The PDK used here is IHP SG13G2 with a modified .lib file: the timing, capacitance and power values were changed, while the .lef, .gds and wire RC files are unchanged. All results below are for the modified .lib, and differ from what the original PDK gives.

===== src/rtl/alu_pkg.sv =====
// alu_pkg: shared definitions for the sequential ALU.
//   - op-code localparams for i_ctrlAluOp
//   - FSM state encoding for the request/multiply handshake
//   - width_ok(): legality check for the WIDTH parameter
package alu_pkg;

  localparam logic [2:0] ALU_ADD   = 3'b000;
  localparam logic [2:0] ALU_AND   = 3'b001;
  localparam logic [2:0] ALU_XOR   = 3'b010;
  localparam logic [2:0] ALU_SHIFT = 3'b011;
  localparam logic [2:0] ALU_OR    = 3'b100;
  localparam logic [2:0] ALU_MUL   = 3'b101;

  typedef enum logic {
    ST_IDLE = 1'b0,
    ST_MUL  = 1'b1
  } alu_state_t;

  // Operand width must be a power of two and at least 4.
  function automatic bit width_ok(input int w);
    return (w >= 4) && ((w & (w - 1)) == 0);
  endfunction

endpackage


===== src/rtl/alu_seq_if.sv =====
// alu_seq_if: operand, control, result and flag signals of alu_seq.
//   master modport: the sequencer side (drives operands/controls).
//   slave  modport: the ALU side (drives result, flags, busy/done).
// Clock and reset are kept as plain module ports.
interface alu_seq_if #(
  parameter int WIDTH = 8
);
  logic [WIDTH-1:0] i_a;
  logic [WIDTH-1:0] i_bus;
  logic [WIDTH-1:0] o_bus;
  logic             o_busNOE;
  logic [WIDTH-1:0] o_hi;
  logic             o_flagNegative;
  logic             o_flagZero;
  logic             o_flagOverflow;
  logic             o_flagCarry;
  logic             o_busy;
  logic             o_done;
  logic             i_ctrlAluYNWE;
  logic             i_ctrlAluNOE;
  logic             i_ctrlAluSub;
  logic             i_ctrlAluCarry;
  logic [2:0]       i_ctrlAluOp;

  modport master (
    output i_a, i_bus, i_ctrlAluYNWE, i_ctrlAluNOE, i_ctrlAluSub,
           i_ctrlAluCarry, i_ctrlAluOp,
    input  o_bus, o_busNOE, o_hi, o_flagNegative, o_flagZero,
           o_flagOverflow, o_flagCarry, o_busy, o_done
  );

  modport slave (
    input  i_a, i_bus, i_ctrlAluYNWE, i_ctrlAluNOE, i_ctrlAluSub,
           i_ctrlAluCarry, i_ctrlAluOp,
    output o_bus, o_busNOE, o_hi, o_flagNegative, o_flagZero,
           o_flagOverflow, o_flagCarry, o_busy, o_done
  );
endinterface


===== src/rtl/alu_mul_seq.sv =====
// alu_mul_seq: iterative unsigned shift-add multiplier, one partial
// product per clock, WIDTH steps in total.
//   i_clk, i_resetN : clock, asynchronous active-low reset
//   start           : latch a/b and perform the first step this edge
//   a, b            : operands
//   busy            : a multiplication is in progress
//   done            : all steps complete; product is final this cycle and
//                     the unit returns to idle on the next edge
//   product         : 2*WIDTH-bit accumulator / result
module alu_mul_seq #(
  parameter int WIDTH = 8
) (
  input  logic               i_clk,
  input  logic               i_resetN,
  input  logic               start,
  input  logic [WIDTH-1:0]   a,
  input  logic [WIDTH-1:0]   b,
  output logic               busy,
  output logic               done,
  output logic [2*WIDTH-1:0] product
);
  localparam int CW = $clog2(WIDTH) + 1;

  logic [2*WIDTH-1:0] mcand_reg;
  logic [2*WIDTH-1:0] acc_reg;
  logic [WIDTH-1:0]   mplier_reg;
  logic [CW-1:0]      count_reg;
  logic               run_reg;
  logic               last_step;

  assign last_step = run_reg && (count_reg == CW'(WIDTH));

  // The first step is folded into the start edge, so after WIDTH-1
  // further edges the product is complete and done is raised for the
  // cycle in which the caller consumes it.
  always_ff @(posedge i_clk or negedge i_resetN) begin
    if (!i_resetN) begin
      mcand_reg  <= '0;
      acc_reg    <= '0;
      mplier_reg <= '0;
      count_reg  <= '0;
      run_reg    <= 1'b0;
    end else if (start && !run_reg) begin
      acc_reg    <= b[0] ? {{WIDTH{1'b0}}, a} : '0;
      mcand_reg  <= {{(WIDTH-1){1'b0}}, a, 1'b0};
      mplier_reg <= {1'b0, b[WIDTH-1:1]};
      count_reg  <= CW'(1);
      run_reg    <= 1'b1;
    end else if (run_reg) begin
      if (last_step) begin
        run_reg <= 1'b0;
      end else begin
        acc_reg    <= acc_reg + (mplier_reg[0] ? mcand_reg : '0);
        mcand_reg  <= {mcand_reg[2*WIDTH-2:0], 1'b0};
        mplier_reg <= {1'b0, mplier_reg[WIDTH-1:1]};
        count_reg  <= count_reg + 1'b1;
      end
    end
  end

  assign busy    = run_reg;
  assign done    = last_step;
  assign product = acc_reg;

endmodule


===== src/rtl/alu_seq.sv =====
// alu_seq: parametrised multi-cycle ALU between the A register and the
// shared data bus.
//   i_clk, i_resetN : clock, asynchronous active-low reset
//   bus (slave)     : operands i_a/i_bus, controls i_ctrlAlu*, result
//                     o_bus (register Y), o_hi, flags N/Z/V/C,
//                     o_busy, o_done, o_busNOE (pass-through of NOE)
// Single-cycle ops (ADD/AND/XOR/SHIFT/OR) write Y and flags on the
// request edge; MUL hands off to alu_mul_seq and writes WIDTH edges later.
module alu_seq
  import alu_pkg::*;
#(
  parameter  int WIDTH = 8,
  localparam int SHW   = $clog2(WIDTH)
) (
  input  logic    i_clk,
  input  logic    i_resetN,
  alu_seq_if.slave bus
);

  generate
    if (!width_ok(WIDTH)) begin : g_bad_width
      $error("alu_seq: WIDTH must be a power of two and >= 4");
    end
  endgenerate

  alu_state_t state_reg, state_next;

  logic [WIDTH-1:0] y_reg;
  logic [WIDTH-1:0] hi_reg;
  logic             n_reg, z_reg, v_reg, c_reg;
  logic             done_reg;

  logic             req;
  logic             wr_single;
  logic             wr_mul;
  logic             mul_start;
  logic             mul_busy;
  logic             mul_done;
  logic [2*WIDTH-1:0] product;

  // Combinational datapath
  logic [WIDTH-1:0] b_eff;
  logic             cin;
  logic [WIDTH:0]   sum;
  logic [SHW-1:0]   shamt;
  logic [WIDTH:0]   shr_ext;
  logic [WIDTH:0]   shl_ext;
  logic [WIDTH-1:0] y_alu;
  logic             c_alu;
  logic             v_alu;
  logic             single_op;

  assign req = !bus.i_ctrlAluYNWE;

  always_comb begin
    b_eff   = bus.i_bus ^ {WIDTH{bus.i_ctrlAluSub}};
    cin     = bus.i_ctrlAluCarry ? c_reg : bus.i_ctrlAluSub;
    sum     = {1'b0, bus.i_a} + {1'b0, b_eff} + {{WIDTH{1'b0}}, cin};
    shamt   = bus.i_bus[SHW-1:0];
    // A guard bit below (right) / above (left) the operand catches the
    // last bit shifted out, giving C without a variable index.
    shr_ext = {bus.i_a, 1'b0} >> shamt;
    shl_ext = {1'b0, bus.i_a} << shamt;

    y_alu     = '0;
    c_alu     = 1'b0;
    v_alu     = 1'b0;
    single_op = 1'b1;
    case (bus.i_ctrlAluOp)
      ALU_ADD: begin
        y_alu = sum[WIDTH-1:0];
        c_alu = sum[WIDTH];
        // carry into the MSB xor carry out of the MSB
        v_alu = (bus.i_a[WIDTH-1] ^ b_eff[WIDTH-1] ^ sum[WIDTH-1]) ^ sum[WIDTH];
      end
      ALU_AND: y_alu = bus.i_a & bus.i_bus;
      ALU_XOR: y_alu = bus.i_a ^ bus.i_bus;
      ALU_OR:  y_alu = bus.i_a | bus.i_bus;
      ALU_SHIFT: begin
        if (bus.i_ctrlAluSub) begin
          y_alu = shl_ext[WIDTH-1:0];
          c_alu = (shamt == '0) ? c_reg : shl_ext[WIDTH];
        end else begin
          y_alu = shr_ext[WIDTH:1];
          c_alu = (shamt == '0) ? c_reg : shr_ext[0];
        end
      end
      ALU_MUL: single_op = 1'b0;
      default: single_op = 1'b0;
    endcase
  end

  // FSM: state register
  always_ff @(posedge i_clk or negedge i_resetN) begin
    if (!i_resetN) state_reg <= ST_IDLE;
    else           state_reg <= state_next;
  end

  // FSM: next state
  always_comb begin
    state_next = state_reg;
    case (state_reg)
      ST_IDLE: if (req && bus.i_ctrlAluOp == ALU_MUL) state_next = ST_MUL;
      ST_MUL:  if (mul_done) state_next = ST_IDLE;
      default: state_next = ST_IDLE;
    endcase
  end

  // FSM: outputs (write strobes); requests in ST_MUL are ignored
  always_comb begin
    wr_single = 1'b0;
    wr_mul    = 1'b0;
    mul_start = 1'b0;
    case (state_reg)
      ST_IDLE: begin
        wr_single = req && single_op;
        mul_start = req && (bus.i_ctrlAluOp == ALU_MUL);
      end
      ST_MUL:  wr_mul = mul_done;
      default: ;
    endcase
  end

  alu_mul_seq #(.WIDTH(WIDTH)) u_mul (
    .i_clk    (i_clk),
    .i_resetN (i_resetN),
    .start    (mul_start),
    .a        (bus.i_a),
    .b        (bus.i_bus),
    .busy     (mul_busy),
    .done     (mul_done),
    .product  (product)
  );

  // Result and flag registers
  always_ff @(posedge i_clk or negedge i_resetN) begin
    if (!i_resetN) begin
      y_reg    <= '0;
      hi_reg   <= '0;
      n_reg    <= 1'b0;
      z_reg    <= 1'b0;
      v_reg    <= 1'b0;
      c_reg    <= 1'b0;
      done_reg <= 1'b0;
    end else if (wr_single) begin
      y_reg    <= y_alu;
      n_reg    <= y_alu[WIDTH-1];
      z_reg    <= (y_alu == '0);
      v_reg    <= v_alu;
      c_reg    <= c_alu;
      done_reg <= 1'b1;
    end else if (wr_mul) begin
      y_reg    <= product[WIDTH-1:0];
      hi_reg   <= product[2*WIDTH-1:WIDTH];
      n_reg    <= product[2*WIDTH-1];
      z_reg    <= (product == '0);
      v_reg    <= 1'b0;
      c_reg    <= (product[2*WIDTH-1:WIDTH] != '0);
      done_reg <= 1'b1;
    end else begin
      done_reg <= 1'b0;
    end
  end

  assign bus.o_bus          = y_reg;
  assign bus.o_busNOE       = bus.i_ctrlAluNOE;
  assign bus.o_hi           = hi_reg;
  assign bus.o_flagNegative = n_reg;
  assign bus.o_flagZero     = z_reg;
  assign bus.o_flagOverflow = v_reg;
  assign bus.o_flagCarry    = c_reg;
  // Mirrors the multiplier's busy; both are cleared by the same reset
  // and the same completion edge.
  assign bus.o_busy         = (state_reg == ST_MUL) && mul_busy;
  assign bus.o_done         = done_reg;

endmodule


===== src/flat_wrapper.sv =====
// flat-port wrapper written by rule: the top's interface ports become plain ports
module alu_seq_flat import alu_pkg::*;
#(
  parameter  int WIDTH = 8,
  localparam int SHW   = $clog2(WIDTH)
)
  (i_clk, i_resetN, bus_i_a, bus_i_bus, bus_i_ctrlAluYNWE, bus_i_ctrlAluNOE, bus_i_ctrlAluSub, bus_i_ctrlAluCarry, bus_i_ctrlAluOp, bus_o_bus, bus_o_busNOE, bus_o_hi, bus_o_flagNegative, bus_o_flagZero, bus_o_flagOverflow, bus_o_flagCarry, bus_o_busy, bus_o_done);
  alu_seq_if #(.WIDTH(WIDTH)) bus_i ();
  input  logic i_clk;
  input  logic i_resetN;
  input wire logic [$bits(bus_i.i_a)-1:0] bus_i_a;
  input wire logic [$bits(bus_i.i_bus)-1:0] bus_i_bus;
  input wire logic [$bits(bus_i.i_ctrlAluYNWE)-1:0] bus_i_ctrlAluYNWE;
  input wire logic [$bits(bus_i.i_ctrlAluNOE)-1:0] bus_i_ctrlAluNOE;
  input wire logic [$bits(bus_i.i_ctrlAluSub)-1:0] bus_i_ctrlAluSub;
  input wire logic [$bits(bus_i.i_ctrlAluCarry)-1:0] bus_i_ctrlAluCarry;
  input wire logic [$bits(bus_i.i_ctrlAluOp)-1:0] bus_i_ctrlAluOp;
  output wire logic [$bits(bus_i.o_bus)-1:0] bus_o_bus;
  output wire logic [$bits(bus_i.o_busNOE)-1:0] bus_o_busNOE;
  output wire logic [$bits(bus_i.o_hi)-1:0] bus_o_hi;
  output wire logic [$bits(bus_i.o_flagNegative)-1:0] bus_o_flagNegative;
  output wire logic [$bits(bus_i.o_flagZero)-1:0] bus_o_flagZero;
  output wire logic [$bits(bus_i.o_flagOverflow)-1:0] bus_o_flagOverflow;
  output wire logic [$bits(bus_i.o_flagCarry)-1:0] bus_o_flagCarry;
  output wire logic [$bits(bus_i.o_busy)-1:0] bus_o_busy;
  output wire logic [$bits(bus_i.o_done)-1:0] bus_o_done;
  assign bus_i.i_a = bus_i_a;
  assign bus_i.i_bus = bus_i_bus;
  assign bus_i.i_ctrlAluYNWE = bus_i_ctrlAluYNWE;
  assign bus_i.i_ctrlAluNOE = bus_i_ctrlAluNOE;
  assign bus_i.i_ctrlAluSub = bus_i_ctrlAluSub;
  assign bus_i.i_ctrlAluCarry = bus_i_ctrlAluCarry;
  assign bus_i.i_ctrlAluOp = bus_i_ctrlAluOp;
  assign bus_o_bus = bus_i.o_bus;
  assign bus_o_busNOE = bus_i.o_busNOE;
  assign bus_o_hi = bus_i.o_hi;
  assign bus_o_flagNegative = bus_i.o_flagNegative;
  assign bus_o_flagZero = bus_i.o_flagZero;
  assign bus_o_flagOverflow = bus_i.o_flagOverflow;
  assign bus_o_flagCarry = bus_i.o_flagCarry;
  assign bus_o_busy = bus_i.o_busy;
  assign bus_o_done = bus_i.o_done;
  alu_seq #(.WIDTH(WIDTH)) u_core (.i_clk(i_clk), .i_resetN(i_resetN), .bus(bus_i));
endmodule

===== config.mk =====
export PLATFORM = ihp-sg13g2
export DESIGN_NAME = alu_seq_flat
export DESIGN_NICKNAME = d
export VERILOG_FILES = /design/src/rtl/alu_pkg.sv /design/src/rtl/alu_seq_if.sv /design/src/rtl/alu_mul_seq.sv /design/src/rtl/alu_seq.sv /design/src/flat_wrapper.sv
export SDC_FILE = /design/constraint.sdc
export NUM_CORES = 1
export LEC_CHECK = 0
export BUFFER_PORTS_ARGS = -buffer_cell sg13g2_buf_2
export CAP_MARGIN = 10
export CORE_MARGIN = 24
export CORE_UTILIZATION = 60
export CTS_CLUSTER_SIZE = 8
export DETAILED_ROUTE_END_ITERATION = 10
export LIB_FILES = /design/modified/sg13g2_stdcell_typ_1p20V_25C.lib
export PLACE_DENSITY = 0.8
export SLEW_MARGIN = 15
export SYNTH_ARGS = -nofsm -noshare
export SYNTH_HDL_FRONTEND = slang
export SYNTH_SLANG_ARGS = --single-unit

===== constraint.sdc =====
create_clock -name i_clk -period 9.25 [get_ports i_clk]
set_input_delay 1.85 -clock i_clk [delete_from_list [all_inputs] [get_ports i_clk]]
set_output_delay 1.85 -clock i_clk [all_outputs]
set_load 0.01 [all_outputs]

===== ihp-sg13g2_excerpts/config.mk =====
# From ihp-sg13g2/config.mk (excerpt)
# A value set with ?= is a default, which the design's own settings replace.
export DONT_USE_CELLS += \
sg13g2_lgcp_1 \
sg13g2_sighold \
sg13g2_slgcp_1 \
sg13g2_dfrbp_2
export MIN_ROUTING_LAYER    ?= Metal2
export MAX_ROUTING_LAYER    ?= Metal5

===== ihp-sg13g2_excerpts/tech.lef =====
# From ihp-sg13g2/lef/sg13g2_tech.lef (excerpt)
LAYER Metal1
  TYPE ROUTING ;
  DIRECTION HORIZONTAL ;
  PITCH 0.42 ;
  WIDTH 0.16 ;
END Metal1
LAYER Metal2
  TYPE ROUTING ;
  DIRECTION VERTICAL ;
  PITCH 0.48 ;
  WIDTH 0.20 ;
END Metal2
LAYER Metal3
  TYPE ROUTING ;
  DIRECTION HORIZONTAL ;
  PITCH 0.42 ;
  WIDTH 0.20 ;
END Metal3
LAYER Metal4
  TYPE ROUTING ;
  DIRECTION VERTICAL ;
  PITCH 0.48 ;
  WIDTH 0.20 ;
END Metal4
LAYER Metal5
  TYPE ROUTING ;
  DIRECTION HORIZONTAL ;
  PITCH 0.42 ;
  WIDTH 0.20 ;
END Metal5
# From ihp-sg13g2/lef/sg13g2_stdcell.lef (excerpt)
SITE CoreSite
  CLASS CORE ;
  SIZE 0.48 BY 3.78 ;
END CoreSite

===== ihp-sg13g2_excerpts/setRC.tcl =====
# From ihp-sg13g2/setRC.tcl (excerpt)
# kohm/um and pF/um, for estimates until the routed wires are extracted.
set_layer_rc -layer Metal2 -resistance 2.53519E-03 -capacitance 1.69121E-04
set_layer_rc -layer Metal3 -resistance 1.54329E-03 -capacitance 1.82832E-04
set_layer_rc -layer Metal4 -resistance 6.31424E-04 -capacitance 1.66454E-04
set_layer_rc -layer Metal5 -resistance 6.84051E-04 -capacitance 8.57431E-05
set_wire_rc -signal -resistance 2.07259E-03 -capacitance 1.73072E-04
set_wire_rc -clock -resistance 2.48603E-03 -capacitance 1.44812E-04

===== ihp-sg13g2_excerpts/modified/cells.lib =====
/* modified .lib (not the original values) */
/* An excerpt, not the whole library; the values are the modified ones that the flow read. Cells:
   for some kinds of gate, the type with the most instances after synthesis (run 1). Some cells of
   the worst setup path after synthesis (run 1) are included. Delay tables are given for some arcs
   of that path, cut to the rows and columns near its slews and loads. Where several tables fit an
   arc's edges, the slowest sets its delay; tables that set no delay on this path are left out. The
   other tables are samples, cut to their first index points. Everything else is left out. */
/* /design/modified/sg13g2_stdcell_typ_1p20V_25C.lib (modified) */
library (sg13g2_stdcell_typ_1p20V_25C) {
  delay_model : table_lookup;
  capacitive_load_unit (1,pf);
  leakage_power_unit : "1pW";
  time_unit : "1ns";
  voltage_unit : "1V";
  nom_voltage : 1.2;
  power_lut_template (POWER_7x7ds1) {
    variable_1 : input_transition_time;
    variable_2 : total_output_net_capacitance;
  }
  lu_table_template (TIMING_DELAY_7x7ds1) {
    variable_1 : input_net_transition;
    variable_2 : total_output_net_capacitance;
  }
  power_lut_template (passive_POWER_7x1ds1) {
    variable_1 : input_transition_time;
  }
  cell (sg13g2_a21oi_1) {
    area : 9.072;
    cell_leakage_power : 53.8042;
    pin (Y) {
      direction : "output";
      function : "!((A1*A2)+B1)";
      max_capacitance : 0.3;
      internal_power () {
        related_pin : "B1";
        rise_power (POWER_7x7ds1) {
          index_1 ("0.0186, 0.0966, 0.174");
          index_2 ("0.001, 0.0234, 0.039");
          values ( \
            "0.00171973, 0.00206285, 0.0020312", \
            "0.00167415, 0.00187201, 0.00190884", \
            "0.00179224, 0.00181331, 0.00185893" \
          );
        }
      }
    }
    pin (A1) {
      direction : "input";
      capacitance : 0.00268239;
      rise_capacitance : 0.00265747;
      fall_capacitance : 0.00270731;
    }
    pin (A2) {
      direction : "input";
      capacitance : 0.00271405;
      rise_capacitance : 0.00275528;
      fall_capacitance : 0.00267281;
    }
    pin (B1) {
      direction : "input";
      capacitance : 0.00256168;
      rise_capacitance : 0.00262443;
      fall_capacitance : 0.00249893;
    }
  }
  cell (sg13g2_a221oi_1) {
    area : 14.5152;
    pin (Y) {
      direction : "output";
      function : "!((A1*A2)+(B1*B2)+C1)";
      max_capacitance : 0.3;
      timing () {
        related_pin : "A1";
        timing_sense : negative_unate;
        timing_type : combinational;
        when : "(A2 * !B1 * !B2 * !C1)";
        cell_fall (TIMING_DELAY_7x7ds1) {
          index_1 ("0.0186, 0.0966");
          index_2 ("0.001, 0.0234, 0.039");
          values ( \
            "0.0538768, 0.158971, 0.22779", \
            "0.0918022, 0.203199, 0.272192" \
          );
        }
      }
    }
    pin (A1) {
      direction : "input";
      capacitance : 0.00264023;
      rise_capacitance : 0.00261771;
      fall_capacitance : 0.00266275;
    }
    pin (A2) {
      direction : "input";
      capacitance : 0.0026722;
      rise_capacitance : 0.00271518;
      fall_capacitance : 0.00262923;
    }
    pin (B1) {
      direction : "input";
      capacitance : 0.00260283;
      rise_capacitance : 0.00259543;
      fall_capacitance : 0.00261024;
    }
    pin (B2) {
      direction : "input";
      capacitance : 0.00268833;
      rise_capacitance : 0.00274587;
      fall_capacitance : 0.00263079;
    }
    pin (C1) {
      direction : "input";
      capacitance : 0.00254175;
      rise_capacitance : 0.0026107;
      fall_capacitance : 0.0024728;
    }
  }
  cell (sg13g2_and2_1) {
    area : 9.072;
    cell_leakage_power : 121.097;
    pin (X) {
      direction : "output";
      function : "(A*B)";
      max_capacitance : 0.3;
      timing () {
        related_pin : "A";
        timing_sense : positive_unate;
        timing_type : combinational;
        cell_rise (TIMING_DELAY_7x7ds1) {
          index_1 ("0.0186, 0.0966, 0.174");
          index_2 ("0.001, 0.0234, 0.039");
          values ( \
            "0.0888387, 0.18101, 0.239572", \
            "0.131973, 0.225448, 0.283908", \
            "0.160279, 0.254861, 0.313624" \
          );
        }
      }
    }
    pin (A) {
      direction : "input";
      capacitance : 0.00200862;
      rise_capacitance : 0.00201005;
      fall_capacitance : 0.00200718;
    }
    pin (B) {
      direction : "input";
      capacitance : 0.00200353;
      rise_capacitance : 0.00204571;
      fall_capacitance : 0.00196136;
    }
  }
  cell (sg13g2_buf_1) {
    area : 7.2576;
    cell_leakage_power : 66.1902;
    pin (X) {
      direction : "output";
      function : "A";
      max_capacitance : 0.3;
    }
    pin (A) {
      direction : "input";
      capacitance : 0.00190125;
      rise_capacitance : 0.00192589;
      fall_capacitance : 0.0018766;
    }
  }
  cell (sg13g2_buf_2) {
    area : 9.072;
    pin (X) {
      direction : "output";
      function : "A";
      max_capacitance : 0.6;
      timing () {
        related_pin : "A";
        timing_sense : positive_unate;
        timing_type : combinational;
        cell_rise (TIMING_DELAY_7x7ds1) {
          index_1 ("0.0186, 0.0966, 0.174");
          index_2 ("0.001, 0.0468, 0.078");
          values ( \
            "0.100923, 0.227164, 0.305941", \
            "0.168315, 0.296501, 0.375192", \
            "0.211919, 0.342772, 0.421583" \
          );
        }
      }
    }
    pin (A) {
      direction : "input";
      capacitance : 0.00220018;
      rise_capacitance : 0.00223692;
      fall_capacitance : 0.00216344;
    }
  }
  cell (sg13g2_dfrbpq_1) {
    area : 48.9888;
    cell_leakage_power : 290.994;
    pin (Q) {
      direction : "output";
      function : "IQ";
      max_capacitance : 0.3;
      timing () {
        related_pin : "CLK";
        timing_sense : non_unate;
        timing_type : rising_edge;
        cell_rise (TIMING_DELAY_7x7ds1) {
          index_1 ("0.0186, 0.0966, 0.174");
          index_2 ("0.001, 0.0234, 0.039");
          values ( \
            "0.268857, 0.381076, 0.45558", \
            "0.333479, 0.446687, 0.52139", \
            "0.377629, 0.49063, 0.565314" \
          );
        }
      }
    }
    pin (CLK) {
      direction : "input";
      capacitance : 0.00213265;
      rise_capacitance : 0.0022864;
      fall_capacitance : 0.00195328;
      internal_power () {
        rise_power (passive_POWER_7x1ds1) {
          index_1 ("0.0186, 0.0966");
          values ( \
            "0.0113782, 0.0109803" \
          );
        }
      }
    }
    pin (D) {
      direction : "input";
      capacitance : 0.00109311;
      rise_capacitance : 0.00108534;
      fall_capacitance : 0.00110088;
    }
    pin (RESET_B) {
      direction : "input";
      capacitance : 0.00391673;
      rise_capacitance : 0.00392437;
      fall_capacitance : 0.00391035;
    }
    ff (IQ,IQN) {
      clear : "RESET_B'";
      clocked_on : "CLK";
      next_state : "D";
    }
  }
  cell (sg13g2_inv_1) {
    area : 5.4432;
    cell_leakage_power : 35.9118;
    pin (Y) {
      direction : "output";
      function : "!(A)";
      max_capacitance : 0.3;
      timing () {
        related_pin : "A";
        timing_sense : negative_unate;
        timing_type : combinational;
        cell_rise (TIMING_DELAY_7x7ds1) {
          index_1 ("0.0186, 0.0966");
          index_2 ("0.001, 0.0234, 0.039");
          values ( \
            "0.0207703, 0.0857459, 0.129418", \
            "0.0402317, 0.128653, 0.174065" \
          );
        }
      }
    }
    pin (A) {
      direction : "input";
      capacitance : 0.00295347;
      rise_capacitance : 0.00300678;
      fall_capacitance : 0.00290018;
    }
  }
  cell (sg13g2_mux2_1) {
    area : 18.144;
    cell_leakage_power : 133.023;
    pin (X) {
      direction : "output";
      function : "(!S*A0)+(S*A1)";
      max_capacitance : 0.3;
    }
    pin (A0) {
      direction : "input";
      capacitance : 0.00272494;
      rise_capacitance : 0.00276655;
      fall_capacitance : 0.00268332;
    }
    pin (A1) {
      direction : "input";
      capacitance : 0.00282692;
      rise_capacitance : 0.00286836;
      fall_capacitance : 0.00278547;
    }
    pin (S) {
      direction : "input";
      capacitance : 0.0049493;
      rise_capacitance : 0.00499466;
      fall_capacitance : 0.00490395;
    }
  }
  cell (sg13g2_mux2_2) {
    area : 19.9584;
    pin (X) {
      direction : "output";
      function : "(!S*A0)+(S*A1)";
      max_capacitance : 0.6;
      timing () {
        related_pin : "S";
        timing_sense : positive_unate;
        timing_type : combinational;
        when : "(!A0 * A1)";
        cell_fall (TIMING_DELAY_7x7ds1) {
          index_1 ("0.174, 0.3294");
          index_2 ("0.001, 0.0468");
          values ( \
            "0.190531, 0.27271", \
            "0.23037, 0.315991" \
          );
        }
      }
    }
    pin (A0) {
      direction : "input";
      capacitance : 0.00271664;
      rise_capacitance : 0.00275532;
      fall_capacitance : 0.00267795;
    }
    pin (A1) {
      direction : "input";
      capacitance : 0.00281776;
      rise_capacitance : 0.00285658;
      fall_capacitance : 0.00277895;
    }
    pin (S) {
      direction : "input";
      capacitance : 0.00494134;
      rise_capacitance : 0.00498683;
      fall_capacitance : 0.00489584;
    }
  }
  cell (sg13g2_nand2_1) {
    area : 7.2576;
    cell_leakage_power : 55.247;
    pin (Y) {
      direction : "output";
      function : "!(A*B)";
      max_capacitance : 0.3;
    }
    pin (A) {
      direction : "input";
      capacitance : 0.00291479;
      rise_capacitance : 0.00295692;
      fall_capacitance : 0.00287266;
    }
    pin (B) {
      direction : "input";
      capacitance : 0.0030079;
      rise_capacitance : 0.00312699;
      fall_capacitance : 0.0028888;
    }
  }
  cell (sg13g2_nand2_2) {
    area : 10.8864;
    pin (Y) {
      direction : "output";
      function : "!(A*B)";
      max_capacitance : 0.6;
      timing () {
        related_pin : "A";
        timing_sense : negative_unate;
        timing_type : combinational;
        cell_fall (TIMING_DELAY_7x7ds1) {
          index_1 ("0.3294, 0.6408");
          index_2 ("0.001, 0.0468");
          values ( \
            "0.135877, 0.467102", \
            "0.176827, 0.617181" \
          );
        }
      }
      timing () {
        related_pin : "B";
        timing_sense : negative_unate;
        timing_type : combinational;
        cell_fall (TIMING_DELAY_7x7ds1) {
          index_1 ("0.174, 0.3294");
          index_2 ("0.001, 0.0468, 0.078");
          values ( \
            "0.125893, 0.359031, 0.484082", \
            "0.155639, 0.451232, 0.591293" \
          );
        }
      }
    }
    pin (A) {
      direction : "input";
      capacitance : 0.00564754;
      rise_capacitance : 0.00574106;
      fall_capacitance : 0.00555402;
    }
    pin (B) {
      direction : "input";
      capacitance : 0.00577026;
      rise_capacitance : 0.00601183;
      fall_capacitance : 0.00552869;
    }
  }
  cell (sg13g2_nor2_1) {
    area : 7.2576;
    cell_leakage_power : 52.2418;
    pin (Y) {
      direction : "output";
      function : "!(A+B)";
      max_capacitance : 0.3;
    }
    pin (A) {
      direction : "input";
      capacitance : 0.00316231;
      rise_capacitance : 0.00313267;
      fall_capacitance : 0.00319195;
    }
    pin (B) {
      direction : "input";
      capacitance : 0.00303582;
      rise_capacitance : 0.00311248;
      fall_capacitance : 0.00295915;
    }
  }
  cell (sg13g2_nor4_2) {
    area : 21.7728;
    pin (Y) {
      direction : "output";
      function : "!(A+B+C+D)";
      max_capacitance : 0.6;
      timing () {
        related_pin : "A";
        timing_sense : negative_unate;
        timing_type : combinational;
        cell_rise (TIMING_DELAY_7x7ds1) {
          index_1 ("0.0966, 0.174");
          index_2 ("0.001, 0.0468");
          values ( \
            "0.247355, 0.745937", \
            "0.277498, 0.781294" \
          );
        }
      }
    }
    pin (A) {
      direction : "input";
      capacitance : 0.00598924;
      rise_capacitance : 0.00592004;
      fall_capacitance : 0.00605842;
    }
    pin (B) {
      direction : "input";
      capacitance : 0.00594585;
      rise_capacitance : 0.0059278;
      fall_capacitance : 0.00596388;
    }
    pin (C) {
      direction : "input";
      capacitance : 0.00589894;
      rise_capacitance : 0.00592816;
      fall_capacitance : 0.00586973;
    }
    pin (D) {
      direction : "input";
      capacitance : 0.00575533;
      rise_capacitance : 0.00594743;
      fall_capacitance : 0.00556323;
    }
  }
  cell (sg13g2_o21ai_1) {
    area : 9.072;
    cell_leakage_power : 62.0536;
    pin (Y) {
      direction : "output";
      function : "!((A1+A2)*B1)";
      max_capacitance : 0.3;
      timing () {
        related_pin : "A1";
        timing_sense : negative_unate;
        timing_type : combinational;
        cell_rise (TIMING_DELAY_7x7ds1) {
          index_1 ("0.0186, 0.0966, 0.174");
          index_2 ("0.001, 0.0234, 0.039");
          values ( \
            "0.102267, 0.342149, 0.506406", \
            "0.145883, 0.391729, 0.556418", \
            "0.174243, 0.43416, 0.599452" \
          );
        }
      }
      internal_power () {
        related_pin : "B1";
        rise_power (POWER_7x7ds1) {
          index_1 ("0.0186, 0.0966");
          index_2 ("0.001, 0.0234, 0.039");
          values ( \
            "0.00184697, 0.00240706, 0.00239875", \
            "0.00167971, 0.00214965, 0.00219215" \
          );
        }
      }
    }
    pin (A1) {
      direction : "input";
      capacitance : 0.00360756;
      rise_capacitance : 0.00370667;
      fall_capacitance : 0.00350844;
    }
    pin (A2) {
      direction : "input";
      capacitance : 0.00357444;
      rise_capacitance : 0.00377447;
      fall_capacitance : 0.00337442;
    }
    pin (B1) {
      direction : "input";
      capacitance : 0.0034343;
      rise_capacitance : 0.00353059;
      fall_capacitance : 0.00333801;
    }
  }
  cell (sg13g2_or2_1) {
    area : 9.072;
    cell_leakage_power : 97.6607;
    pin (X) {
      direction : "output";
      function : "(A+B)";
      max_capacitance : 0.3;
      timing () {
        related_pin : "A";
        timing_sense : positive_unate;
        timing_type : combinational;
        cell_rise (TIMING_DELAY_7x7ds1) {
          index_1 ("0.0186, 0.0966, 0.174");
          index_2 ("0.001, 0.0234");
          values ( \
            "0.102024, 0.221437", \
            "0.16929, 0.289651", \
            "0.21267, 0.334604" \
          );
        }
      }
    }
    pin (A) {
      direction : "input";
      capacitance : 0.00232062;
      rise_capacitance : 0.00231174;
      fall_capacitance : 0.0023295;
    }
    pin (B) {
      direction : "input";
      capacitance : 0.00215929;
      rise_capacitance : 0.00220802;
      fall_capacitance : 0.00211055;
    }
  }
  cell (sg13g2_xnor2_1) {
    area : 14.5152;
    cell_leakage_power : 122.703;
    pin (Y) {
      direction : "output";
      function : "!(A^B)";
      max_capacitance : 0.3;
      timing () {
        related_pin : "A";
        timing_sense : non_unate;
        timing_type : combinational;
        cell_rise (TIMING_DELAY_7x7ds1) {
          index_1 ("0.0186, 0.0966");
          index_2 ("0.001, 0.0234, 0.039");
          values ( \
            "0.0799623, 0.27403, 0.40623", \
            "0.120449, 0.321317, 0.454052" \
          );
        }
      }
    }
    pin (A) {
      direction : "input";
      capacitance : 0.00449743;
      rise_capacitance : 0.00452398;
      fall_capacitance : 0.00447088;
    }
    pin (B) {
      direction : "input";
      capacitance : 0.00407065;
      rise_capacitance : 0.00408769;
      fall_capacitance : 0.00405361;
    }
  }
}

Results with the modified .lib:
# Cells and area after synthesis (run 1), for the excerpt's cell types
[synth_cells_by_type]
columns = ["cell_type", "n", "total_area_um2"]
rows = [
  ["o21ai_1", 102, 925.3],
  ["nand2_1", 88, 638.7],
  ["buf_1", 84, 609.6],
  ["a21oi_1", 72, 653.2],
  ["dfrbpq_1", 65, 3184.3],
  ["nor2_1", 65, 471.7],
  ["inv_1", 40, 217.7],
  ["and2_1", 30, 272.2],
  ["xnor2_1", 20, 290.3],
  ["a221oi_1", 18, 261.3],
  ["mux2_1", 12, 217.7],
  ["or2_1", 9, 81.6],
  ["nor4_2", 4, 87.1],
  ["buf_2", 4, 36.3],
  ["nand2_2", 2, 21.8],
  ["mux2_2", 1, 20.0],
  ["other types (20)", 225, 2607.7],
  ["all cells", 841, 10596.5],
]

# Worst setup path after synthesis (run 1), arc by arc
# No wires, ideal clock.
[synth_launch]
kind = "input to register"
input_arrival_ns = 1.8500
[synth_arcs]
columns = ["cell_type", "arc", "edge_in_out", "in_slew_ns", "load_pF", "arc_delay_ns", "t_out_ns"]
rows = [
  ["buf_4", "A->X", "rise->rise", 0.0000, 0.0222, 0.1407, 1.9907],
  ["nor2b_1", "B_N->Y", "rise->rise", 0.0694, 0.0038, 0.1992, 2.1899],
  ["o21ai_1", "A2->Y", "rise->fall", 0.0972, 0.0053, 0.1268, 2.3167],
  ["a221oi_1", "A2->Y", "fall->rise", 0.0863, 0.0022, 0.1638, 2.4804],
  ["buf_2", "A->X", "rise->rise", 0.1047, 0.0132, 0.2072, 2.6877],
  ["a221oi_1", "A1->Y", "rise->fall", 0.0755, 0.0120, 0.1355, 2.8232],
  ["nor4_2", "A->Y", "fall->rise", 0.1501, 0.0180, 0.4543, 3.2775],
  ["nor3_1", "B->Y", "rise->fall", 0.3872, 0.0060, 0.2282, 3.5057],
  ["nor4_2", "B->Y", "fall->rise", 0.1680, 0.0144, 0.4151, 3.9208],
  ["nand2_2", "A->Y", "rise->fall", 0.3480, 0.0279, 0.3366, 4.2574],
  ["mux2_2", "S->X", "fall->fall", 0.2630, 0.0067, 0.2238, 4.4812],
  ["o21ai_1", "A1->Y", "fall->rise", 0.0449, 0.0095, 0.2092, 4.6904],
  ["nand2_2", "B->Y", "rise->fall", 0.2007, 0.0011, 0.1315, 4.8219],
]
[synth_capture]
arrival_time_ns = 4.8219
required_ns = 9.0185
slack_ns = 4.1965

Results with the modified .lib:
==> flow_summary.toml, run 1 <==
[floorplanning]
core_area_sq_mm = 0.0170
start_util = 0.622
num_io_pins = 48
die_y_microns = 181
well_tap_count = 0
die_area_sq_mm = 0.0327
dieWidth_microns = 181
std_cell_rows = 34

[synthesis]
synth_flop_cell = "dfrbpq_1"
synthSimpleGateAreaFrac = 0.280
synth.cells.most_frequent = "o21ai_1 (102), nand2_1 (88), buf_1 (84)"
postSynthCellCount = 841
synth-compound-area-share = 0.239
netlist_area_sq_mm = 0.0106
yosys.area.top_type = "dfrbpq_1"
synth_top_area_share = 0.301
ys_warn_count = 1
ys_top_cells_by_area = "dfrbpq_1 (30%), o21ai_1 (8.7%), a21oi_1 (6.2%), nand2_1 (6.0%), buf_1 (5.8%)"
ys_seq_area_frac = 0.301
yosysMostFrequentCell = "o21ai_1"
synth_comb_area_leader = "simple AND/OR/NAND/NOR gates"
syn-num-nets = 866
avgSynthCellArea_sq_um = 12.6
synth_cell_type_count = 36
yosys.area_share.xor_xnor = 0.0452
synth-seq-cells = 65
synth.area.mux_share = 0.0296

[grt]
grt_max_degree = 17
antenna_found_initial = 0
metal3_usage = 0.135
use_metal2 = 0.260
first_global_vias = 5844
use_metal4 = 0.00731
track_usage = 0.0966
grt_pass1_wl_microns = 37700
gr-total-overflow = 0
top_usage_layer = "Metal2"

[critical_path]
crit_fanout = 8
ff2ff_path_depth = 11
critPathTopFamily = "simple AND/OR/NAND/NOR gates"
cp_num_buf_inv = 4
worstSetupPathDepth = 14
endpoint_kind = "flop"
required_ps = 9650
startpoint = "bus_i_ctrlAluSub"
reg2reg_setup_slack_ps = 5050
r2r-start = "u_core.bus.o_flagCarry"
reg2reg_to = "u_core.bus.o_bus[7]"
crit_path_start_kind = "input port"
critPathKind = "in2reg"
slowest_delay_ps = 590
crit_chain = "buf_2, buf_1, buf_1, inv_1, nor2_1, a221oi_1, a221oi_1, nor4_2, nor3_1, nor4_2, nand2_2, mux2_2, o21ai_1, nand2_2"
arrival_ps = 5880
worstSetupEndpoint = "u_core.bus.o_bus[7]"
slowest_stage = "nor4_2"

[place]
gp_congestion = 0.477
io_buffers = 45
placed_cell_area_sq_mm = 0.0107
dp_hpwl_microns = 19200

[clocking]
clk_latency_ps = 610
htreeDepth = 4
cts_resized = 0
clkSinkCount = 65
clock-root-buffer = "buf_4"
ctsHoldBuffers = 0
cts_setup_buffers = 0
clockBufferDepth = 2
cts.clk_slew.worst_paths_ps = 70
cts_tree = "built"
numCtsBuffers = 17

[sta]
slew_headroom = 0.698
rsz0062_at_grt = "false"
drv_fanout = 1
min_period_over_period = 0.592
final-hold-violation-count = 0
slew_viol_final = 0
worst_slew_pin_slew_ps = 756
clock.fmax_mhz = 182
tns_ps = 0
period_needed_ps = 5480
setup_viol = 0
finClkSkew_ps = 7.30

[cells_and_area]
register_area_sq_mm = 0.00318
fillCellCount = 900
layout.nets = 906
utilization = 0.657
fin_area_sq_mm = 0.0112
drive_above_1_share = 0.0996
largest_reg_flops = 16
area_growth_pct = 5.48
n_antenna_cell = 0
multi_input_area_sq_mm = 0.00630

[job]
cap_violations = 0

[routing]
dr.pass1.iters = 5
routed_wl_microns = 24000
viasPerCell = 7.09
wl_per_cell_microns = 26.8
via_count = 6335
drt_iter0_drc = 527
drc_errors = 0
antenna_left = 0

[power_and_ir_drop]
max-vdd-ir-drop_mv = 2.03
p_per_area_mw_per_mm2 = 109
power_uw = 1210
leakage_uw = 0.352

[status]
violations = "fanout limit"
outcome = "finished, violations left"

[min_path]
hp-class = "reg2reg"
## metal layers
metal   part of all wire  up-vias  wire, microns
Metal5                 0        -              0
Metal4             0.095        0           2280
Metal3              0.40      360           9630
Metal2              0.50     2929          12100
Metal1                 -     3046              -
## how the worst min path moves through the flow
| stage | depth (start not counted) | startpoint | end |
|---|---|---|---|
| 2_1_floorplan | 2 | u_core.u_mul.mplier_reg[6] | u_core.u_mul.mplier_reg[6] |
| 3_3_place_gp | 2 | u_core.u_mul.product[2] | u_core.u_mul.product[2] |
| 3_5_place_dp | 2 | u_core.u_mul.product[2] | u_core.u_mul.product[2] |
| 4_1_cts | 2 | u_core.u_mul.product[2] | u_core.u_mul.product[2] |
| 5_1_grt | 1 | u_core.bus.o_hi[6] | u_core.bus.o_hi[6] |
| 6_report | 2 | u_core.u_mul.product[2] | u_core.u_mul.product[2] |
## cells in the final DEF (no fill, tap or decap)
cell type	synthesis	routed
a21o_1	23	23
a21oi_1	72	72
a221oi_1	18	18
a22oi_1	37	37
and2_1	30	30
and3_1	12	12
and4_1	1	1
buf_1	84	74
buf_2	4	60
buf_4	6	1
buf_8	1	16
dfrbpq_1	65	65
inv_1	40	40
inv_2	1	1
mux2_1	12	12
mux2_2	1	1
mux4_1	2	2
nand2_1	88	88
nand2_2	2	2
nand2b_1	17	17
nand2b_2	1	1
nand3_1	32	32
nand3b_1	5	5
nand4_1	14	14
nor2_1	65	65
nor2b_1	13	13
nor2b_2	1	1
nor3_1	31	31
nor3_2	2	2
nor4_1	10	10
nor4_2	4	4
o21ai_1	102	102
or2_1	9	9
xnor2_1	20	20
xor2_1	13	13
## layout make-up
type / instances / area share
clock buffers: 32 / 0.0472
inverters: 41 / 0.0201
multi-input cells: 637 / 0.563
flip-flops and latches: 65 / 0.285
repair buffers: 119 / 0.0846
## worst register-to-register path: cells and delay by family (launching register included)
family                 cells  stage delay [ps]
buffers and inverters      1              160
AOI/OAI and AO/OA          2              400
and+or+nand+nor            7             2700
DFF                        1              470
muxes                      1              250
## where the power goes
group / internal, uW / total, uW / switching, uW
sequential: 543 / 615 / 72.2
clock: 136 / 210 / 73.2
combinational: 138 / 389 / 250
## logic make-up after synthesis
group                  after synthesis
AND/OR/NAND/NOR                    337
buffers and inverters              139
XOR/XNOR                            33
flip-flops                          65
AO/OA/AOI/OAI                      252
multiplexers                        15
## through the flow
stage          worst slack [ps]  std cells  hold slack (ps)
5_1_grt                    3420        894              517
3_5_place_dp               3200        862              452
4_1_cts                    3860        894              483
6_report                   3770        894              484
2_1_floorplan              4200        841              444
3_3_place_gp               3450        862              443
No activity file was read; power rests on OpenSTA's default activity.
==> run 2: changes to the inputs <==
==> constraint.sdc (replaced) <==
create_clock -name i_clk -period 5.1 [get_ports i_clk]
set_input_delay 1.02 -clock i_clk [delete_from_list [all_inputs] [get_ports i_clk]]
set_output_delay 1.02 -clock i_clk [all_outputs]
set_load 0.01 [all_outputs]
Results with the modified .lib:
==> run 2 against run 1 <==
Compared with the run above: the run still ends with fanout limit unresolved; cell area rose by 0.50%; clock skew is 2.7 ps higher; total power grew 83%; worst hold slack gained 9.9 ps; clock power increased by 82%; cell count grew 0.78%; first-iteration DRC count rose by 10%; routed wire length is 2.3% higher; setup slack worse by 3100 ps; largest cell class unchanged; largest power group unchanged; highest routed layer is now Metal5.
==> flow_summary.toml, run 2 (synthesis results as in run 1) <==
[floorplanning]
well_tap_count = 0
start_util = 0.622
dieWidth_microns = 181
die_area_sq_mm = 0.0327
core_area_sq_mm = 0.0170
num_io_pins = 48
std_cell_rows = 34
die_y_microns = 181

[clocking]
clk_latency_ps = 610
cts_tree = "built"
numCtsBuffers = 17
clockBufferDepth = 2
clkSinkCount = 65
htreeDepth = 4
clock-root-buffer = "buf_4"
cts_resized = 0
ctsHoldBuffers = 0
cts.clk_slew.worst_paths_ps = 70
cts_setup_buffers = 0

[power_and_ir_drop]
leakage_uw = 0.348
power_uw = 2220
max-vdd-ir-drop_mv = 2.68
p_per_area_mw_per_mm2 = 197

[sta]
slew_headroom = 0.701
rsz0062_at_grt = "false"
tns_ps = 0
worst_slew_pin_slew_ps = 751
finClkSkew_ps = 10.0
setup_viol = 0
period_needed_ps = 4470
clock.fmax_mhz = 224
min_period_over_period = 0.877
final-hold-violation-count = 0
slew_viol_final = 0
drv_fanout = 1
fin_hold_ws_ps = 494

[cells_and_area]
final_common_cell = "o21ai_1"
drive_above_1_share = 0.102
n_antenna_cell = 0
area_growth_pct = 6.01
layout.nets = 913
utilization = 0.660
layout_common_cells = "o21ai_1 (102), nand2_1 (88), buf_1 (78), a21oi_1 (72)"
largest_reg_flops = 16
stdcell_count = 901

[place]
gp_congestion = 0.551
placed_cells = 869
dp_hpwl_microns = 19500
io_buffers = 45

[grt]
grt_pass1_wl_microns = 39500
track_usage = 0.101
first_global_vias = 6050
gr-total-overflow = 0
grt_max_degree = 17
antenna_found_initial = 0

[routing]
wl_per_cell_microns = 27.2
drt_iter0_drc = 580
drc_errors = 0
antenna_left = 0
via_count = 6481
viasPerCell = 7.19
dr.pass1.iters = 5
routed_wl_microns = 24500

[critical_path]
reg2reg_to = "u_core.bus.o_flagNegative"
crit_path_start_kind = "input port"
arrival_ps = 4830
required_ps = 5460
endpoint_kind = "flop"
crit_fanout = 8
r2r-start = "u_core.bus.o_flagCarry"
reg2reg_setup_slack_ps = 900
ff2ff_path_depth = 11
critPathKind = "in2reg"

[status]
violations = "fanout limit"
outcome = "finished, violations left"

[min_path]
hold_path_depth = 1
hp-class = "reg2reg"
hold_start = "u_core.bus.o_hi[6]"
min_to = "u_core.bus.o_hi[6]"

[job]
cap_violations = 0
[run 2: cell types whose count changed in the layout (fill, tap and decap cells not counted)]
| cell | delta |
|---|---|
| buf_2 | +3 |
| buf_1 | +4 |
[run 2: report_power, final]
group	switching (uW)	internal [uW]	total (uW)
logic	468	254	722
registers	128	985	1110
clock network	136	247	383
total	732	1490	2220
[run 2: how the worst max path moves through the flow]
| stage | from | end | slack, ps |
|---|---|---|---|
| 2_1_floorplan | bus_i_bus[0] | u_core.bus.o_bus[7] | 880 |
| 3_3_place_gp | bus_i_a[0] | u_core.bus.o_bus[7] | 210 |
| 3_5_place_dp | bus_i_a[0] | u_core.bus.o_flagNegative | 40 |
| 4_1_cts | bus_i_a[0] | u_core.bus.o_flagNegative | 700 |
| 5_1_grt | bus_i_a[0] | u_core.bus.o_flagNegative | 300 |
| 6_report | bus_i_a[0] | u_core.bus.o_flagNegative | 630 |
[run 2: critical path, stage by stage]
cell and delay (ps):
buf_2 160, buf_2 250, or2_1 250, and3_1 140
o21ai_1 300, a221oi_1 240, nor4_2 560, nor3_1 260
nor4_2 490, nand2_2 410, mux2_2 240, o21ai_1 330
o21ai_1 160
[run 2: layer usage]
| metal | GRT usage | vias to the layer above | wire (microns) |
|---|---|---|---|
| Metal1 | - | 3076 | - |
| Metal2 | 0.278 | 3015 | 12200 |
| Metal3 | 0.134 | 388 | 9630 |
| Metal4 | 0.0106 | 2 | 2660 |
| Metal5 | 0 | - | 18 |
[run 2: layout make-up]
cell class                 count  area, sq um
clock buffer                  32          528
fill                         892         5790
inverter                      41          225
multi-input combinational    637         6300
sequential                    65         3180
timing repair buffer         126         1000
[run 2: stage by stage]
| stage | setup slack [ps] | area, sq um |
|---|---|---|
| 2_1_floorplan | 877 | 10600 |
| 3_3_place_gp | 207 | 10700 |
| 3_5_place_dp | 37.0 | 10700 |
| 4_1_cts | 698 | 11200 |
| 5_1_grt | 298 | 11200 |
| 6_report | 628 | 11200 |
==> run 3: changes to the inputs <==
--- a/config.mk
+++ b/config.mk
@@ -12,7 +12,7 @@
 export CTS_CLUSTER_SIZE = 8
 export DETAILED_ROUTE_END_ITERATION = 10
 export LIB_FILES = /design/modified/sg13g2_stdcell_typ_1p20V_25C.lib
-export PLACE_DENSITY = 0.8
+export PLACE_DENSITY_LB_ADDON = 0.05
 export SLEW_MARGIN = 15
 export SYNTH_ARGS = -nofsm -noshare
 export SYNTH_HDL_FRONTEND = slang
Results with the modified .lib:
==> run 3 against run 2 <==
Compared with the run above: the flow still finishes with violations (fanout limit); combinational power fell by 0.7%; global-route usage fell by 0.22 points; first-iteration DRC count down 7.4%; cell area is 0.32% higher; utilization rose by 0.21 points; routed wire length fell by 2.0%; sequential power is essentially flat; clock skew up 0.77 ps; highest routed layer is now Metal4; sequential share of layout area down 0.091 points; via count decreased by 3.0%; fmax fell by 0.58%; non-clock buffer count is 5 higher.
==> flow_summary.toml, run 3 (synthesis results as in run 1) <==
[floorplanning]
die_y_microns = 181
std_cell_rows = 34
start_util = 0.622
well_tap_count = 0
core_area_sq_mm = 0.0170
die_area_sq_mm = 0.0327
num_io_pins = 48
dieWidth_microns = 181

[sta]
clock.fmax_mhz = 222
slew_viol_final = 0
period_needed_ps = 4500
worst_slew_pin_slew_ps = 675
fin_hold_ws_ps = 490
tns_ps = 0
setup_viol = 0
drv_fanout = 1
final-hold-violation-count = 0
rsz0062_at_grt = "false"
finClkSkew_ps = 10.8
min_period_over_period = 0.882
slew_headroom = 0.731

[routing]
wl_per_cell_microns = 26.6
drc_errors = 0
viasPerCell = 6.94
via_count = 6287
drt_iter0_drc = 537
routed_wl_microns = 24100
antenna_left = 0
dr.pass1.iters = 5

[critical_path]
crit_chain = "buf_2, nor2b_2, nand4_1, nand3_1, a221oi_1, nor4_2, nor3_1, nor4_2, nand2_2, mux2_2, o21ai_1, o21ai_1"
r2r-start = "u_core.bus.o_flagCarry"
reg2reg_to = "u_core.bus.o_flagNegative"
endpoint_kind = "flop"
arrival_ps = 4880
crit_fanout = 8
startpoint = "bus_i_ctrlAluCarry"
worstSetupPathDepth = 12
slowest_delay_ps = 600
critPathTopFamily = "simple AND/OR/NAND/NOR gates"
ff2ff_path_depth = 11
slowest_stage = "nor4_2"
cp_num_buf_inv = 1
critPathKind = "in2reg"
crit_path_start_kind = "input port"
required_ps = 5480
reg2reg_setup_slack_ps = 730
worstSetupEndpoint = "u_core.bus.o_flagNegative"

[clocking]
cts.clk_slew.worst_paths_ps = 70
clkSinkCount = 65
cts_resized = 0
numCtsBuffers = 17
ctsHoldBuffers = 0
clock-root-buffer = "buf_4"
htreeDepth = 4
cts_setup_buffers = 0
clockBufferDepth = 2
cts_tree = "built"
clk_latency_ps = 620

[grt]
grt_max_degree = 17
first_global_vias = 5991
grt_pass1_wl_microns = 38600
gr-total-overflow = 0
antenna_found_initial = 0
track_usage = 0.0988

[min_path]
hold_path_depth = 1
hp-class = "reg2reg"

[cells_and_area]
drive_above_1_share = 0.102
n_antenna_cell = 0
layout.nets = 918
largest_reg_flops = 16
multi_input_area_sq_mm = 0.00630
final_common_cell = "o21ai_1"
layout_common_cells = "o21ai_1 (102), nand2_1 (88), buf_1 (83), a21oi_1 (72)"
register_area_sq_mm = 0.00318
area_growth_pct = 6.35
fillCellCount = 961

[place]
io_buffers = 45
gp_congestion = 0.513
dp_hpwl_microns = 19100

[power_and_ir_drop]
max-vdd-ir-drop_mv = 2.57
leakage_uw = 0.336
p_per_area_mw_per_mm2 = 196

[status]
outcome = "finished, violations left"
violations = "fanout limit"

[job]
cap_violations = 0
==> run 3: changes by cell type in the layout (fill, tap and decap cells not counted) <==
| cell | delta |
|---|---|
| buf_1 | +5 |
==> run 3: worst min-delay path by stage <==
stage	startpoint	to	slack [ps]
after global routing	u_core.u_mul.product[2]	u_core.u_mul.product[2]	520
after detailed placement	u_core.bus.o_hi[5]	u_core.bus.o_hi[5]	460
after floorplan	u_core.u_mul.mplier_reg[6]	u_core.u_mul.mplier_reg[6]	440
after CTS	u_core.bus.o_hi[5]	u_core.bus.o_hi[5]	500
after global placement	u_core.u_mul.product[2]	u_core.u_mul.product[2]	450
final	u_core.bus.o_hi[7]	u_core.bus.o_hi[7]	490
==> run 3: routing by layer <==
metal | up-vias | GRT usage | routed length (microns)
Metal5 | - | 0 | 0
Metal2 | 2878 | 0.264 | 12400
Metal4 | 0 | 0.0101 | 2130
Metal1 | 3076 | - | -
Metal3 | 333 | 0.137 | 9570
==> run 3: report_power, final <==
| part | total (uW) | switching (uW) | internal, uW |
|---|---|---|---|
| sequential | 1100 | 120 | 985 |
| clock | 387 | 139 | 248 |
| combinational | 717 | 461 | 255 |
==> run 3: metrics by stage <==
| stage | area [sq um] | setup slack [ps] | power [uW] | utilization | std cells |
|---|---|---|---|---|---|
| 6_report | 11300 | 602 | 2210 | 0.662 | 906 |
| 5_1_grt | 11300 | 360 | 2350 | 0.662 | 906 |
| 4_1_cts | 11300 | 690 | 2210 | 0.662 | 906 |
| 3_5_place_dp | 10700 | 29.1 | 1830 | 0.631 | 874 |
| 3_3_place_gp | 10700 | 312 | 1800 | 0.631 | 874 |
| 2_1_floorplan | 10600 | 877 | 1600 | - | 841 |
==> run 3: final cells by class <==
cell class	count	share of cell area
timing repair buffer	131	0.0921
sequential	65	0.283
clock buffer	32	0.0468
multi-input combinational	637	0.559
inverter	41	0.0200
